### src/rtl/core_mem_arbiter_if.sv
// rtl/core_mem_arbiter_if.sv - bundle of L1-side and memory-side handshake signals for core_mem_arbiter
interface core_mem_arbiter_if #(
  parameter int AW = 29,
  parameter int DW = 64
) ();
  // instruction-side miss port
  logic          insn_start;
  logic [AW-1:0] insn_addr;
  logic          insn_ready;
  logic [DW-1:0] insn_data_rd;

  // data-side miss/writeback port
  logic          data_start;
  logic          data_write;
  logic [AW-1:0] data_addr;
  logic [DW-1:0] data_data_wr;
  logic [7:0]    data_byte_en;
  logic          data_ready;
  logic [DW-1:0] data_data_rd;

  // shared downstream memory bus
  logic          mem_start;
  logic          mem_write;
  logic [AW-1:0] mem_addr;
  logic [DW-1:0] mem_data_wr;
  logic [7:0]    mem_byte_en;
  logic          mem_ready;
  logic [DW-1:0] mem_data_rd;

  // arbiter view
  modport master (
    input  insn_start, insn_addr,
    input  data_start, data_write, data_addr, data_data_wr, data_byte_en,
    input  mem_ready, mem_data_rd,
    output insn_ready, insn_data_rd,
    output data_ready, data_data_rd,
    output mem_start, mem_write, mem_addr, mem_data_wr, mem_byte_en
  );

  // requester / memory model view
  modport slave (
    output insn_start, insn_addr,
    output data_start, data_write, data_addr, data_data_wr, data_byte_en,
    output mem_ready, mem_data_rd,
    input  insn_ready, insn_data_rd,
    input  data_ready, data_data_rd,
    input  mem_start, mem_write, mem_addr, mem_data_wr, mem_byte_en
  );
endinterface

### src/rtl/core_mem_arbiter.sv
// rtl/core_mem_arbiter.sv - round-robin arbiter sharing the core memory bus between L1 I and D miss ports
module core_mem_arbiter #(
  parameter int CNT_W = 32
) (
  input  logic             clk,
  input  logic             rst_n,
  core_mem_arbiter_if.master bus,
  output logic [CNT_W-1:0] cnt_insn,
  output logic [CNT_W-1:0] cnt_data_r,
  output logic [CNT_W-1:0] cnt_data_w
);

  typedef enum logic [1:0] {
    ST_IDLE = 2'd0,
    ST_INSN = 2'd1,
    ST_DATA = 2'd2
  } state_t;

  state_t r_state;
  state_t w_next_state;
  // 1 = data side owned the bus last, 0 = instruction side
  logic   r_last_data;
  logic   w_grant_insn;
  logic   w_grant_data;
  logic   w_done;

  // Next-state decision: ties in IDLE go to the side not served last
  always_comb begin
    w_next_state = r_state;
    w_grant_insn = 1'b0;
    w_grant_data = 1'b0;
    w_done       = 1'b0;
    case (r_state)
      ST_IDLE: begin
        if (bus.insn_start && bus.data_start) begin
          if (r_last_data) begin
            w_grant_insn = 1'b1;
          end else begin
            w_grant_data = 1'b1;
          end
        end else if (bus.insn_start) begin
          w_grant_insn = 1'b1;
        end else if (bus.data_start) begin
          w_grant_data = 1'b1;
        end
        if (w_grant_insn) begin
          w_next_state = ST_INSN;
        end else if (w_grant_data) begin
          w_next_state = ST_DATA;
        end
      end
      ST_INSN, ST_DATA: begin
        if (bus.mem_ready) begin
          w_done       = 1'b1;
          w_next_state = ST_IDLE;
        end
      end
      default: w_next_state = ST_IDLE;
    endcase
  end

  // State and round-robin history
  always_ff @(posedge clk or negedge rst_n) begin
    if (!rst_n) begin
      r_state     <= ST_IDLE;
      r_last_data <= 1'b1;
    end else begin
      r_state <= w_next_state;
      if (w_done) begin
        r_last_data <= (r_state == ST_DATA);
      end
    end
  end

  // Latch the winner's request on grant; held untouched until completion
  always_ff @(posedge clk or negedge rst_n) begin
    if (!rst_n) begin
      bus.mem_write   <= 1'b0;
      bus.mem_addr    <= '0;
      bus.mem_data_wr <= '0;
      bus.mem_byte_en <= 8'h00;
    end else if (w_grant_insn) begin
      bus.mem_write   <= 1'b0;
      bus.mem_addr    <= bus.insn_addr;
      bus.mem_data_wr <= bus.data_data_wr;
      bus.mem_byte_en <= 8'hFF;
    end else if (w_grant_data) begin
      bus.mem_write   <= bus.data_write;
      bus.mem_addr    <= bus.data_addr;
      bus.mem_data_wr <= bus.data_data_wr;
      bus.mem_byte_en <= bus.data_byte_en;
    end
  end

  // Per-port completion counters, wrapping silently
  always_ff @(posedge clk or negedge rst_n) begin
    if (!rst_n) begin
      cnt_insn   <= '0;
      cnt_data_r <= '0;
      cnt_data_w <= '0;
    end else if (w_done) begin
      if (r_state == ST_INSN) begin
        cnt_insn <= cnt_insn + CNT_W'(1);
      end else if (bus.mem_write) begin
        cnt_data_w <= cnt_data_w + CNT_W'(1);
      end else begin
        cnt_data_r <= cnt_data_r + CNT_W'(1);
      end
    end
  end

  // Request is asserted for as long as a port owns the bus; a reset drops it at once
  assign bus.mem_start    = (r_state != ST_IDLE);

  // Completion is routed to the owner only; stray mem_ready in IDLE falls through
  assign bus.insn_ready   = bus.mem_ready && (r_state == ST_INSN);
  assign bus.data_ready   = bus.mem_ready && (r_state == ST_DATA);
  assign bus.insn_data_rd = bus.mem_data_rd;
  assign bus.data_data_rd = bus.mem_data_rd;

endmodule
### src/flat_wrapper.sv
// flat-port wrapper written by rule: the top's interface ports become plain ports
module core_mem_arbiter_flat 
#(
  parameter int CNT_W = 32
)
  (clk, rst_n, cnt_insn, cnt_data_r, cnt_data_w, bus_insn_start, bus_insn_addr, bus_data_start, bus_data_write, bus_data_addr, bus_data_data_wr, bus_data_byte_en, bus_mem_ready, bus_mem_data_rd, bus_insn_ready, bus_insn_data_rd, bus_data_ready, bus_data_data_rd, bus_mem_start, bus_mem_write, bus_mem_addr, bus_mem_data_wr, bus_mem_byte_en);
  core_mem_arbiter_if bus_i ();
  input  logic clk;
  input  logic rst_n;
  output logic [CNT_W-1:0] cnt_insn;
  output logic [CNT_W-1:0] cnt_data_r;
  output logic [CNT_W-1:0] cnt_data_w;
  input wire logic [$bits(bus_i.insn_start)-1:0] bus_insn_start;
  input wire logic [$bits(bus_i.insn_addr)-1:0] bus_insn_addr;
  input wire logic [$bits(bus_i.data_start)-1:0] bus_data_start;
  input wire logic [$bits(bus_i.data_write)-1:0] bus_data_write;
  input wire logic [$bits(bus_i.data_addr)-1:0] bus_data_addr;
  input wire logic [$bits(bus_i.data_data_wr)-1:0] bus_data_data_wr;
  input wire logic [$bits(bus_i.data_byte_en)-1:0] bus_data_byte_en;
  input wire logic [$bits(bus_i.mem_ready)-1:0] bus_mem_ready;
  input wire logic [$bits(bus_i.mem_data_rd)-1:0] bus_mem_data_rd;
  output wire logic [$bits(bus_i.insn_ready)-1:0] bus_insn_ready;
  output wire logic [$bits(bus_i.insn_data_rd)-1:0] bus_insn_data_rd;
  output wire logic [$bits(bus_i.data_ready)-1:0] bus_data_ready;
  output wire logic [$bits(bus_i.data_data_rd)-1:0] bus_data_data_rd;
  output wire logic [$bits(bus_i.mem_start)-1:0] bus_mem_start;
  output wire logic [$bits(bus_i.mem_write)-1:0] bus_mem_write;
  output wire logic [$bits(bus_i.mem_addr)-1:0] bus_mem_addr;
  output wire logic [$bits(bus_i.mem_data_wr)-1:0] bus_mem_data_wr;
  output wire logic [$bits(bus_i.mem_byte_en)-1:0] bus_mem_byte_en;
  assign bus_i.insn_start = bus_insn_start;
  assign bus_i.insn_addr = bus_insn_addr;
  assign bus_i.data_start = bus_data_start;
  assign bus_i.data_write = bus_data_write;
  assign bus_i.data_addr = bus_data_addr;
  assign bus_i.data_data_wr = bus_data_data_wr;
  assign bus_i.data_byte_en = bus_data_byte_en;
  assign bus_i.mem_ready = bus_mem_ready;
  assign bus_i.mem_data_rd = bus_mem_data_rd;
  assign bus_insn_ready = bus_i.insn_ready;
  assign bus_insn_data_rd = bus_i.insn_data_rd;
  assign bus_data_ready = bus_i.data_ready;
  assign bus_data_data_rd = bus_i.data_data_rd;
  assign bus_mem_start = bus_i.mem_start;
  assign bus_mem_write = bus_i.mem_write;
  assign bus_mem_addr = bus_i.mem_addr;
  assign bus_mem_data_wr = bus_i.mem_data_wr;
  assign bus_mem_byte_en = bus_i.mem_byte_en;
  core_mem_arbiter #(.CNT_W(CNT_W)) u_core (.clk(clk), .rst_n(rst_n), .bus(bus_i), .cnt_insn(cnt_insn), .cnt_data_r(cnt_data_r), .cnt_data_w(cnt_data_w));
endmodule
### config.mk
export PLATFORM = asap7
export DESIGN_NAME = core_mem_arbiter_flat
export DESIGN_NICKNAME = d
export VERILOG_FILES = /design/src/rtl/core_mem_arbiter_if.sv /design/src/rtl/core_mem_arbiter.sv /design/src/flat_wrapper.sv
export SDC_FILE = /design/constraint.sdc
export NUM_CORES = 1
export LEC_CHECK = 0
export ABC_AREA = 1
export BUFFER_PORTS_ARGS = -buffer_cell BUFx2_ASAP7_75t_R
export CELL_PAD_IN_SITES_DETAIL_PLACEMENT = 1
export CELL_PAD_IN_SITES_GLOBAL_PLACEMENT = 1
export CORE_MARGIN = 1
export CORE_UTILIZATION = 39
export CORNER = WC
export DETAILED_ROUTE_END_ITERATION = 7
export PLACE_DENSITY_LB_ADDON = 0.1
export SYNTH_ARGS = -nofsm -noshare
export SYNTH_HDL_FRONTEND = slang
export SYNTH_SLANG_ARGS = --single-unit
### constraint.sdc
# times in ps, capacitances in fF
create_clock -name clk -period 440 [get_ports clk]
set_input_delay 44 -clock clk [delete_from_list [all_inputs] [get_ports clk]]
set_output_delay 44 -clock clk [all_outputs]
set_load 2 [all_outputs]
# Word level (Yosys, flattened, before mapping)
# Index checks and enable logic that the tools add are counted.
# classes
muxes	25
add_sub_neg	3
n_bitwise	2
reduce_logical	11
n_eq_ne	4
# op_table
operator	count
64-bit two-way mux	2
32-bit by 1-bit adder with 32-bit output, second input constant	3
29-bit two-way mux	2
8-bit two-way mux	2
1-bit two-way mux	15
2-bit two-way mux	3
3-bit AND reduction	2
2-bit case mux with 2 select lines	1
2-bit AND reduction	2
2-bit nonzero test	2
1-bit logical AND	3
3-bit != test, second input constant	1
2-bit by 1-bit == test with 1-bit output, second input constant	1
2-bit == test, second input constant	1
2-bit logical NOT	1
2-bit != test, second input constant	1
1-bit inverter	2
2-bit OR reduction	1
# word_totals
wordCells	54
register_bits	201
out_inout_bits	329

# Logic depth before layout (Yosys ltp)
# Gate-level depths: netlist (run 1).
# depth
ltp_word	7
mapped_depth	9
ltp_nobuf	8

# Least setup slack after synthesis (run 1)
# OpenSTA, ideal clock, no wires.
# synth_path
kind	flip-flop to flip-flop
start	register u_core.cnt_data_w[1]
end	register u_core.cnt_data_w[17]
setup_ps	34.4
path_stages_with_launch	7
slack_ps	44.0
t_arrival_ps	361.6
path_buffers	0
t_required_ps	405.6
path_cell_list	DFFASRHQNx1 -> NOR2x1 -> NAND2x2 -> NOR2x1 -> NAND3x1 -> NOR2x1 -> XOR2x2
# synth_via
elab_chain_len	1
# synth_rtl
item	line_no	rtl
start, declared	core_mem_arbiter.sv:10	output logic [CNT_W-1:0] cnt_data_w
start signal, assigned	core_mem_arbiter.sv:105	cnt_data_w <= cnt_data_w + CNT_W'(1);
32-bit by 1-bit adder with 32-bit output	core_mem_arbiter.sv:105	
# Every way passes these cells.
# A chain may end at the register's enable or synchronous reset.

# Worst setup path in the final report (run 1)
# layout_path
start	register u_core.r_state[0]
end	register u_core.bus.mem_data_wr[16] (netlist name)
# layout_via
elab_chain_len	3
elab_cells_between_ends	5
# layout_rtl
item	line_no	rtl
start, declared	core_mem_arbiter.sv:19	state_t r_state;
start signal, assigned	core_mem_arbiter.sv:68	r_state <= w_next_state;
2-bit logical NOT *	core_mem_arbiter.sv:33	case (r_state)
1-bit two-way mux	core_mem_arbiter.sv:33	
64-bit two-way mux or 2-bit nonzero test (tied branches)	--	
# Mark *: on every way between the ends. The rest lies on a longest branch, timed or not.

==> results of run 1 <==
## registers in the layout, summed over array words and instances (netlist names)
name                    count
u_core.r_state              2
u_core.bus.mem_data_wr     64
u_core.cnt_data_w          32
u_core.bus.mem_write        1
u_core.bus.mem_byte_en      8
u_core.bus.mem_addr        29
u_core.cnt_insn            32
u_core.r_last_data          1
u_core.cnt_data_r          32
## metal layers
metal | global-route usage | up-vias
M3 | 0.240 | 897
M7 | 0 | -
M5 | 0.0476 | 75
M4 | 0.0383 | 399
M1 | - | 5304
M2 | 0.242 | 7765
M6 | 0.00699 | 0
## worst reg2reg max path, stage delays in order, from the launching register on
cell and delay, ps:
DFFASRHQNx1 104, BUFx6f 46, NAND2x2 25, AOI21x1 25
BUFx6f 49, BUFx4f 73, NOR2x1 19, AO21x1 26
BUFx2 28
## cell type report
class,count,area share
clock buffers,47,0.0297
repair buffers,816,0.252
tie cells,201,0.0362
multi-input cells,679,0.305
clock inverters,2,0.000601
inverters,242,0.0443
flip-flops and latches,201,0.314
well taps,154,0.0185
## cells in the mapped netlist, types with 3 or more instances
library cell,count
INVx1,238
NOR2x1,219
DFFASRHQNx1,201
BUFx2,145
NAND2x1,85
XOR2x2,79
AO21x1,69
NAND3x1,43
OA21x2,32
OR2x2,30
AND2x2,21
AO22x1,17
AO22x2,13
NOR3x1,13
AND3x1,12
AOI21x1,11
BUFx6f,11
AOI22x1,8
NAND2x2,6
NOR2x2,5
OAI21x1,5
NAND3x2,4
AND4x1,3
## layout by cell type (no fill, tap or decap), types with 17 or more instances in the layout
cell type,synthesis,final
TIEHIx1,1,201
XOR2x2,79,79
DFFASRHQNx1,201,201
AND2x2,21,21
AO22x1,17,17
NAND2x1,85,85
AO21x1,69,68
NAND3x1,43,43
OA21x2,32,32
BUFx2,145,799
BUFx8,0,33
OR2x2,30,30
NOR2x1,219,219
INVx1,238,236
## timing repair
item	in CTS	in global routing
endpoints found under the setup margin	3	47
pin swaps	1	2
endpoints found under the hold margin	174	38
setup buffers	5	8
hold buffers	383	38
gates cloned	0	0
## where the power goes
group          leakage [nW]  switching, mW  total [mW]  internal (mW)
clock network           135          0.162       0.403          0.242
logic                  1950          0.502       0.999          0.495
registers               473         0.0882       0.643          0.554
## how the worst max path moves through the flow
stage,slack (ps),cells after the start,from,to
after floorplan,44,6,u_core.cnt_data_w[1],u_core.cnt_data_w[17]
after global placement,29,10,u_core.r_state[1],u_core.cnt_data_r[27]
after detailed placement,23,10,u_core.r_state[1],u_core.cnt_data_r[27]
after CTS,5,4,u_core.r_state[0],bus_data_ready
after global routing,-6,8,u_core.r_state[0],u_core.bus.mem_data_wr[16]
final,12,8,u_core.r_state[0],u_core.bus.mem_data_wr[16]
## kinds of logic after synthesis
logic type             count (synthesis)  synth area share
AO/OA/AOI/OAI                        155            0.0949
XOR/XNOR                              79            0.0730
buffers and inverters                402             0.134
flip-flops                           201             0.439
other                                  1          0.000252
AND/OR/NAND/NOR                      445             0.258
==> run metrics, run 1 <==
CP max-delay cell=DFFASRHQNx1; TritonCTS clock tree=built; maxcap violations=0; Critical Path RT=~550 ps; # nets final=around 2400; synthesized area=approximately 170 um^2; GRT Util Overall=0.117; largest net degree at the start of global routing=~70; YS warnings=1; DRC errors left=0; CP Launch Type=flop; final hold slack=about 11 ps; DIE WIDTH=approximately 23 um; worst rel slew slack=0.318; Core Box Area=438 um^2; gp weighted congestion=0.560; gr ovfl total=0; post-synth top area share=0.439; DR WL M3=about 2.7 mm; area of the multi-input gates=roughly 74 um^2; clock-pin slew on the worst setup and hold paths=around 24 ps; Final Hold Vio Count=0; worst-margin pin slew=roughly 220 ps; total power=~2 mW; M4 Routed Length=532 um; DIE HEIGHT=23.1 um; post-synthesis sequential area ratio=0.439; register area=76.2 um^2; Initial DRT Pass Iterations=4; WS Path Type=reg2reg; Worst Clk Skew=roughly 11 ps; status=completed; design area=243 um^2; RSZ-0062 raised after global routing=yes; fin crit period=about 430 ps; Area after DPL=approximately 200 um^2; vias=14440; Most common cell on crit path=BUFx6f; CTS root buf=BUFx4; Lkg Pwr=about 2600 nW; post-synth cell types=32; Initial Util=0.396; Hold Path End=u_core.bus.mem_data_wr[36]; Clock Latency Late Sink=roughly 150 ps; PwrDens=between 8000 and 9000 mW/mm^2; Worst Path Max Fanout=40; Sink Count=between 200 and 250; Worst R2R Setup Slack=12 ps; Worst Hold Class=in2reg; syn avg cell area=~0.14 um^2; utilization after layout=0.554; main flop type after synthesis=DFFASRHQNx1; min-delay src=bus_data_data_wr[36]; largest delay contributor family on the critical path=buffers and inverters; Layout fillers=roughly 3400; Max Buffers Root-to-Sink=3; Row Count=77; Post-Syn Instances=roughly 1300; WL per Instance=~2.4 um; diodes inserted=0; r2r startpoint=u_core.r_state[0]; cell count of the worst reg-to-reg path=8; ratio of cells with drive above 1 in the final layout=0.486; die area=around 530 um^2; Post-DRT Antenna Nets=0; port buffer count=336; Area growth syn-to-layout=39.9%; Worst setup EP type=flop; Pins Over Slew Limit=0; Yosys reg bits=between 200 and 250; Fmax=between 2 and 2.5 GHz; largest cells by area after synthesis=DFFASRHQNx1 44%, NOR2x1 11%, XOR2x2 7.3%; post-DP HPWL=between 3 and 4 mm; CTS H-tree depth=1; endpoints failing setup=0; Max Used Layer=M6; IO Count=between 500 and 600; final setup TNS=0 ps; hold depth=5; Finished Layout Cells=roughly 2300; Final Cycle Share=0.972; VDD IR max=just over 0.004 V; final wirelength=roughly 5.6 mm; Final WS setup=between 10 and 15 ps; vias per std cell=6.17; Inst Count DP=between 1500 and 2000; violation count after the first detailed-route iteration=about 220; fraction of registers with async set/reset=1.00; Place WS=roughly 23 ps; Critical R2R Capture=u_core.bus.mem_data_wr[16]; number of global-route vias before repair=about 14000; wire length of the first global-routing pass=~7.9 mm; critical path arrival=541 ps; Buffers & Inverters on Critical Path=4; Cell Chain, Critical Path=BUFx6f > NAND2x2 > AOI21x1 > BUFx6f > BUFx4f > NOR2x1 > AO21x1 > BUFx2; max incr delay on CP=between 100 and 150 ps; TritonCTS Buffers=27; Synth area leader=DFFASRHQNx1; M2 wire length=approximately 1.9 mm
(Power assumes the default switching activity.)
==> inputs of run 2 (changes only) <==
- PLACE_DENSITY: unset -> 0.89
- PLACE_DENSITY_LB_ADDON: 0.1 -> unset
==> run metrics, run 2 (synthesis results as in run 1) <==
Sink Count=201 (unchanged); CTS root buf=BUFx4; RSZ-0062 raised after global routing=yes; max incr delay on CP=93 ps (-11 ps); Critical Path RT=557 ps (+4 ps); Fmax=2.26 GHz (-3.2%); Worst Path Max Fanout=30 (-25%); violation count after the first detailed-route iteration=251 (+16%); Clock Latency Late Sink=153 ps (+5 ps); Most common cell on crit path=BUFx6f; DIE WIDTH=23.1 um (unchanged); vias per std cell=6.45 (+4.6%); post-DP HPWL=3.57 mm (about the same); Final Cycle Share=1.00 (+0.0320); final setup TNS=-1.95 ps (-1.95 ps); Largest register FFs=64 (unchanged); WS Path Type=reg2reg; vias=14914 (+3.3%); DRC errors left=0 (unchanged); WL per Instance=2.69 um (+13%); VDD IR max=0.00425 V (+5.2%); Max Buffers Root-to-Sink=3 (unchanged); Final Hold Vio Count=0 (unchanged); Post-DRT Antenna Nets=0 (unchanged); die area=533 um^2 (unchanged); Buffers & Inverters on Critical Path=3 (-1); Initial DRT Pass Iterations=4 (unchanged); Net Switching=0.793 mW (+5.5%); Core Box Area=438 um^2 (unchanged); Cell Chain, Critical Path=BUFx6f > NAND2x2 > AOI21x1 > BUFx6f > OA21x2 > AO22x1 > BUFx2; Final WS setup=-1.95 ps (-14.1 ps); TritonCTS Buffers=27 (unchanged); clock-pin slew on the worst setup and hold paths=22 ps (-2 ps); worst rel slew slack=0.560 (+0.242); fin crit period=442 ps (+14.1 ps); Sequential Power Share=0.318 (+0.004); Worst Hold Class=in2reg; Initial Util=0.396 (unchanged); gr ovfl total=0 (unchanged); Worst Clk Skew=17.1 ps (+5.73 ps); clock share of power=0.180 (-0.017); design area=240 um^2 (-1.1%); number of global-route vias before repair=14619 (+3.0%); worst-margin pin slew=141 ps (-77.6 ps); CP max-delay cell=DFFASRHQNx1; # nets final=2345 (-0.97%); Area after DPL=203 um^2 (-0.13%); GRT Util Overall=0.130 (+0.0131); PwrDens=8580 mW/mm^2 (+1.7%); largest net degree at the start of global routing=50 (-26%); DIE HEIGHT=23.1 um (unchanged); register with the most flip-flops=u_core.bus.mem_data_wr; ratio of cells with drive above 1 in the final layout=0.480 (-0.00644); maxcap violations=0 (unchanged); CP Launch Type=flop; most common cell after layout, fill and taps aside=BUFx2; utilization after layout=0.548 (-0.00606); IO Count=529 (unchanged); status=complete, but fails checks; critical path arrival=559 ps (+18 ps); CTS H-tree depth=1 (unchanged); Lkg Pwr=2500 nW (-2.1%); Area growth syn-to-layout=38.3%; final wirelength=6.23 mm (+12%); largest delay contributor family on the critical path=compound AO/OA/AOI/OAI gates; TritonCTS clock tree=built; port buffer count=336 (unchanged); final hold slack=7.82 ps (-3.06 ps); Place WS=15.2 ps (-8.10 ps); Row Count=77 (unchanged); gp weighted congestion=0.560 (about the same); Pint=1.26 mW (-2.2%); Comb pwr share=0.501 (+0.013); wire length of the first global-routing pass=8.62 mm (+9.5%); most frequent cells in the layout=774 x BUFx2, 237 x INVx1, 219 x NOR2x1, 201 x DFFASRHQNx1, 201 x TIEHIx1; Pins Over Slew Limit=0 (unchanged); Sw Share=0.385 (+0.0177); Worst setup EP type=flop; failing checks=negative setup slack; diodes inserted=0 (unchanged); endpoints failing setup=1 (+1)
[run 2: cell types whose count changed in the layout (fill, tap and decap cells not counted), sizes merged]
| cell | change |
|---|---|
| BUF | -29 |
[run 2: path summary, 6_finish.rpt]
| path | start | slack [ps] | cells past startpoint | end |
|---|---|---|---|---|
| max | u_core.r_state[0] | -2 | 7 | u_core.bus.mem_addr[12] |
| min | bus_data_data_wr[62] | 8 | 5 | u_core.bus.mem_data_wr[62] |
| max reg2reg | u_core.r_state[0] | -2 | 7 | u_core.bus.mem_addr[12] |
| min reg2reg | u_core.r_last_data | 88 | 1 | u_core.r_last_data |
| max in group asynchronous | rst_n | 317 | 6 | u_core.r_last_data |
| min in group asynchronous | rst_n | 30 | 6 | u_core.cnt_data_r[12] |
[run 2: through the flow]
stage | std cells | power, mW
2_1_floorplan | 1483 | 1.21
3_3_place_gp | 1855 | 1.42
3_5_place_dp | 1855 | 1.43
4_1_cts | 2281 | 1.97
5_1_grt | 2313 | 2.12
6_report | 2313 | 2.06
[run 2: worst min-delay path: stages]
cell and delay [ps]:
BUFx2 25, BUFx2 28, BUFx2 28, AO21x1 31, BUFx2 28
[run 2: power by group through the flow]
| stage | Sequential, mW | Clock (mW) | Combinational (mW) |
|---|---|---|---|
| floorplan | 0.635 | 0 | 0.571 |
| global placement | 0.642 | 0 | 0.776 |
| detailed placement | 0.646 | 0 | 0.787 |
| CTS | 0.639 | 0.367 | 0.965 |
| global route | 0.660 | 0.390 | 1.07 |
| finish | 0.655 | 0.371 | 1.03 |
[run 2: final cells by class]
type / instances / area, um^2
Clock inverter: 2 / 0.146
Sequential cell: 201 / 76.2
Clock buffer: 41 / 6.27
Tap cell: 154 / 4.49
Tie cell: 201 / 8.79
Timing Repair Buffer: 793 / 59.3
Fill cell: 3265 / 198
Inverter: 242 / 10.7
Multi-Input combinational cell: 679 / 74.1
[run 2: routing by layer]
layer  up-vias  GRT usage  wire length [um]
M2        8025      0.252              1830
M3        1124      0.287              3200
M6           4     0.0116                51
M7           -          0                 0
M1        5252          -                 -
M4         420     0.0418               699
M5          89     0.0425               444
[run 2: repair_timing]
action,in CTS,in global routing
pin swaps,0,1
gates cloned,0,0
setup buffers,3,4
endpoints found under the setup margin,3,10
hold endpoints to repair,270,28
hold buffers,381,28
==> inputs of run 3 (changes only) <==
- SKIP_LAST_GASP: unset -> 1
==> run metrics, run 3 (synthesis results as in run 1) <==
Initial DRT Pass Iterations=4 (unchanged); VDD IR max=0.00426 V (about the same); die area=533 um^2 (unchanged); Critical Path RT=557 ps (about the same); final wirelength=6.23 mm (about the same); Finished Layout Cells=2315 (+0.086%); Critical Path Source=u_core.r_state[0]; endpoints failing setup=1 (unchanged); CTS H-tree depth=1 (unchanged); largest delay contributor family on the critical path=buffers and inverters; violation count after the first detailed-route iteration=270 (+7.6%); # nets final=2347 (+0.085%); fin crit period=441 ps (-1.22 ps); maxcap violations=0 (unchanged); critical path depth=7 (unchanged); Row Count=77 (unchanged); Sw Share=0.385 (-0.000392); total power=2.06 mW (about the same); Final WS setup=-0.730 ps (+1.22 ps); largest net degree at the start of global routing=50 (unchanged); DRC errors left=0 (unchanged); CTS root buf=BUFx4; clock share of power=0.180 (about the same); failing checks=negative setup slack; TritonCTS Buffers=27 (unchanged); vias=14992 (+0.52%); Core Box Area=438 um^2 (unchanged); critical path arrival=557 ps (-2 ps); Inst Count DP=1855 (unchanged); port buffer count=336 (unchanged); Area growth syn-to-layout=38.4% (about the same); WS Path Type=reg2reg; Net Switching=0.792 mW (about the same); number of global-route vias before repair=14613 (-0.041%); gr ovfl total=0 (unchanged); clock-pin slew on the worst setup and hold paths=22 ps (about the same); DIE WIDTH=23.1 um (unchanged); Max Buffers Root-to-Sink=3 (unchanged); most common cell after layout, fill and taps aside=BUFx2; Fmax=2.27 GHz (+0.28%); design area=240 um^2 (about the same); diodes inserted=0 (unchanged); Largest register FFs=64 (unchanged); Worst Clk Skew=17.3 ps (+0.177 ps); WL per Instance=2.69 um (about the same); r2r startpoint=u_core.r_state[0]; min-delay src=bus_data_data_wr[62]; CP max-delay cell=DFFASRHQNx1; register with the most flip-flops=u_core.bus.mem_data_wr; most frequent cells in the layout=775 x BUFx2, 237 x INVx1, 219 x NOR2x1, 201 x DFFASRHQNx1, 201 x TIEHIx1; GRT Util Overall=0.130 (+0.000163); Worst Path Max Fanout=30 (unchanged); Pins Over Slew Limit=0 (unchanged); vias per std cell=6.48 (+0.44%); worst rel slew slack=0.563 (+0.00300); Sequential Power Share=0.318 (about the same); DIE HEIGHT=23.1 um (unchanged); wire length of the first global-routing pass=8.63 mm (about the same); final hold slack=7.74 ps (-0.0768 ps); Lkg Pwr=2510 nW (+0.12%); cell count of the worst reg-to-reg path=7 (unchanged); Sink Count=201 (unchanged); status=complete, but fails checks; Most common cell on crit path=BUFx6f; register area=76.2 um^2 (unchanged); Worst Hold Class=in2reg; Layout fillers=3264 (-0.031%); Initial Util=0.396 (unchanged); Comb pwr share=0.501 (about the same); RSZ-0062 raised after global routing=yes; Clock Latency Late Sink=153 ps (about the same); post-DP HPWL=3.57 mm (unchanged); ratio of cells with drive above 1 in the final layout=0.480 (+0.000481); Final Cycle Share=1.00 (-0.00276); max incr delay on CP=93 ps (about the same); area of the multi-input gates=74.1 um^2 (unchanged); Final Hold Vio Count=0 (unchanged); TritonCTS clock tree=built; CP Launch Type=flop; gp weighted congestion=0.560 (unchanged); Area after DPL=203 um^2 (unchanged); Pint=1.26 mW (+0.11%); worst-margin pin slew=140 ps (-0.959 ps); IO Count=529 (unchanged); Worst setup EP type=flop; Cell Chain, Critical Path=BUFx6f > NAND2x2 > AOI21x1 > BUFx6f > OA21x2 > AO22x1 > BUFx2; PwrDens=8570 mW/mm^2 (about the same); Post-DRT Antenna Nets=0 (unchanged); hold depth=5 (unchanged); Buffers & Inverters on Critical Path=3 (unchanged)
run 3: cell types whose count changed in the layout (fill, tap and decap cells not counted):
cell and change:
BUFx3 +1, BUFx2 +1
run 3: cell type report:
| class | count | area share |
|---|---|---|
| flip-flops and latches | 201 | 0.317 |
| multi-input cells | 679 | 0.308 |
| repair buffers | 795 | 0.247 |
| inverters | 242 | 0.0447 |
| tie cells | 201 | 0.0366 |
| clock buffers | 41 | 0.0261 |
| well taps | 154 | 0.0187 |
| clock inverters | 2 | 0.000607 |
run 3: metal layers:
metal | wire, um | global-route usage | up-vias
M7 | 0 | 0 | -
M2 | 1830 | 0.252 | 8073
M4 | 701 | 0.0417 | 438
M3 | 3200 | 0.287 | 1136
M1 | - | - | 5256
M6 | 51 | 0.0116 | 0
M5 | 450 | 0.0436 | 89
run 3: repair_timing:
action / in CTS / in global routing
endpoints found under the hold margin: 270 / 29
pin swaps: 0 / 1
hold buffers: 381 / 29
setup endpoints to repair: 3 / 10
setup buffers: 3 / 5
run 3: through the flow:
| step | worst slack [ps] | utilization | setup TNS [ps] |
|---|---|---|---|
| final | -0.730 | 0.548 | -0.730 |
| after global routing | -7.55 | 0.548 | -17.1 |
| after floorplan | 44.0 | - | 0 |
| after global placement | 23.7 | 0.463 | 0 |
| after detailed placement | 15.2 | 0.463 | 0 |
| after CTS | -2.34 | 0.542 | -2.34 |
run 3: worst register-to-register path, delay by kind of cell, from the launching register on:
family                 cells  stage delay, ps
AOI/OAI and AO/OA          3             160
buffers and inverters      3             141
DFF                        1              93
and+or+nand+nor            1              18
run 3: power by group through the flow:
stage	registers (mW)	clock network, mW	logic, mW
6_report	0.655	0.371	1.03
5_1_grt	0.660	0.391	1.07
4_1_cts	0.639	0.367	0.966
3_5_place_dp	0.646	0	0.787
3_3_place_gp	0.642	0	0.776
2_1_floorplan	0.635	0	0.571
run 3: path summary, 6_finish.rpt:
kind                       slack [ps]                         end
setup / recovery                 -0.7     u_core.bus.mem_addr[12]
hold / removal                      8  u_core.bus.mem_data_wr[62]
max in group asynchronous         317          u_core.r_last_data
min in group asynchronous          28       u_core.cnt_data_r[12]
setup reg to reg                 -0.7     u_core.bus.mem_addr[12]
hold reg to reg                    88          u_core.r_last_data
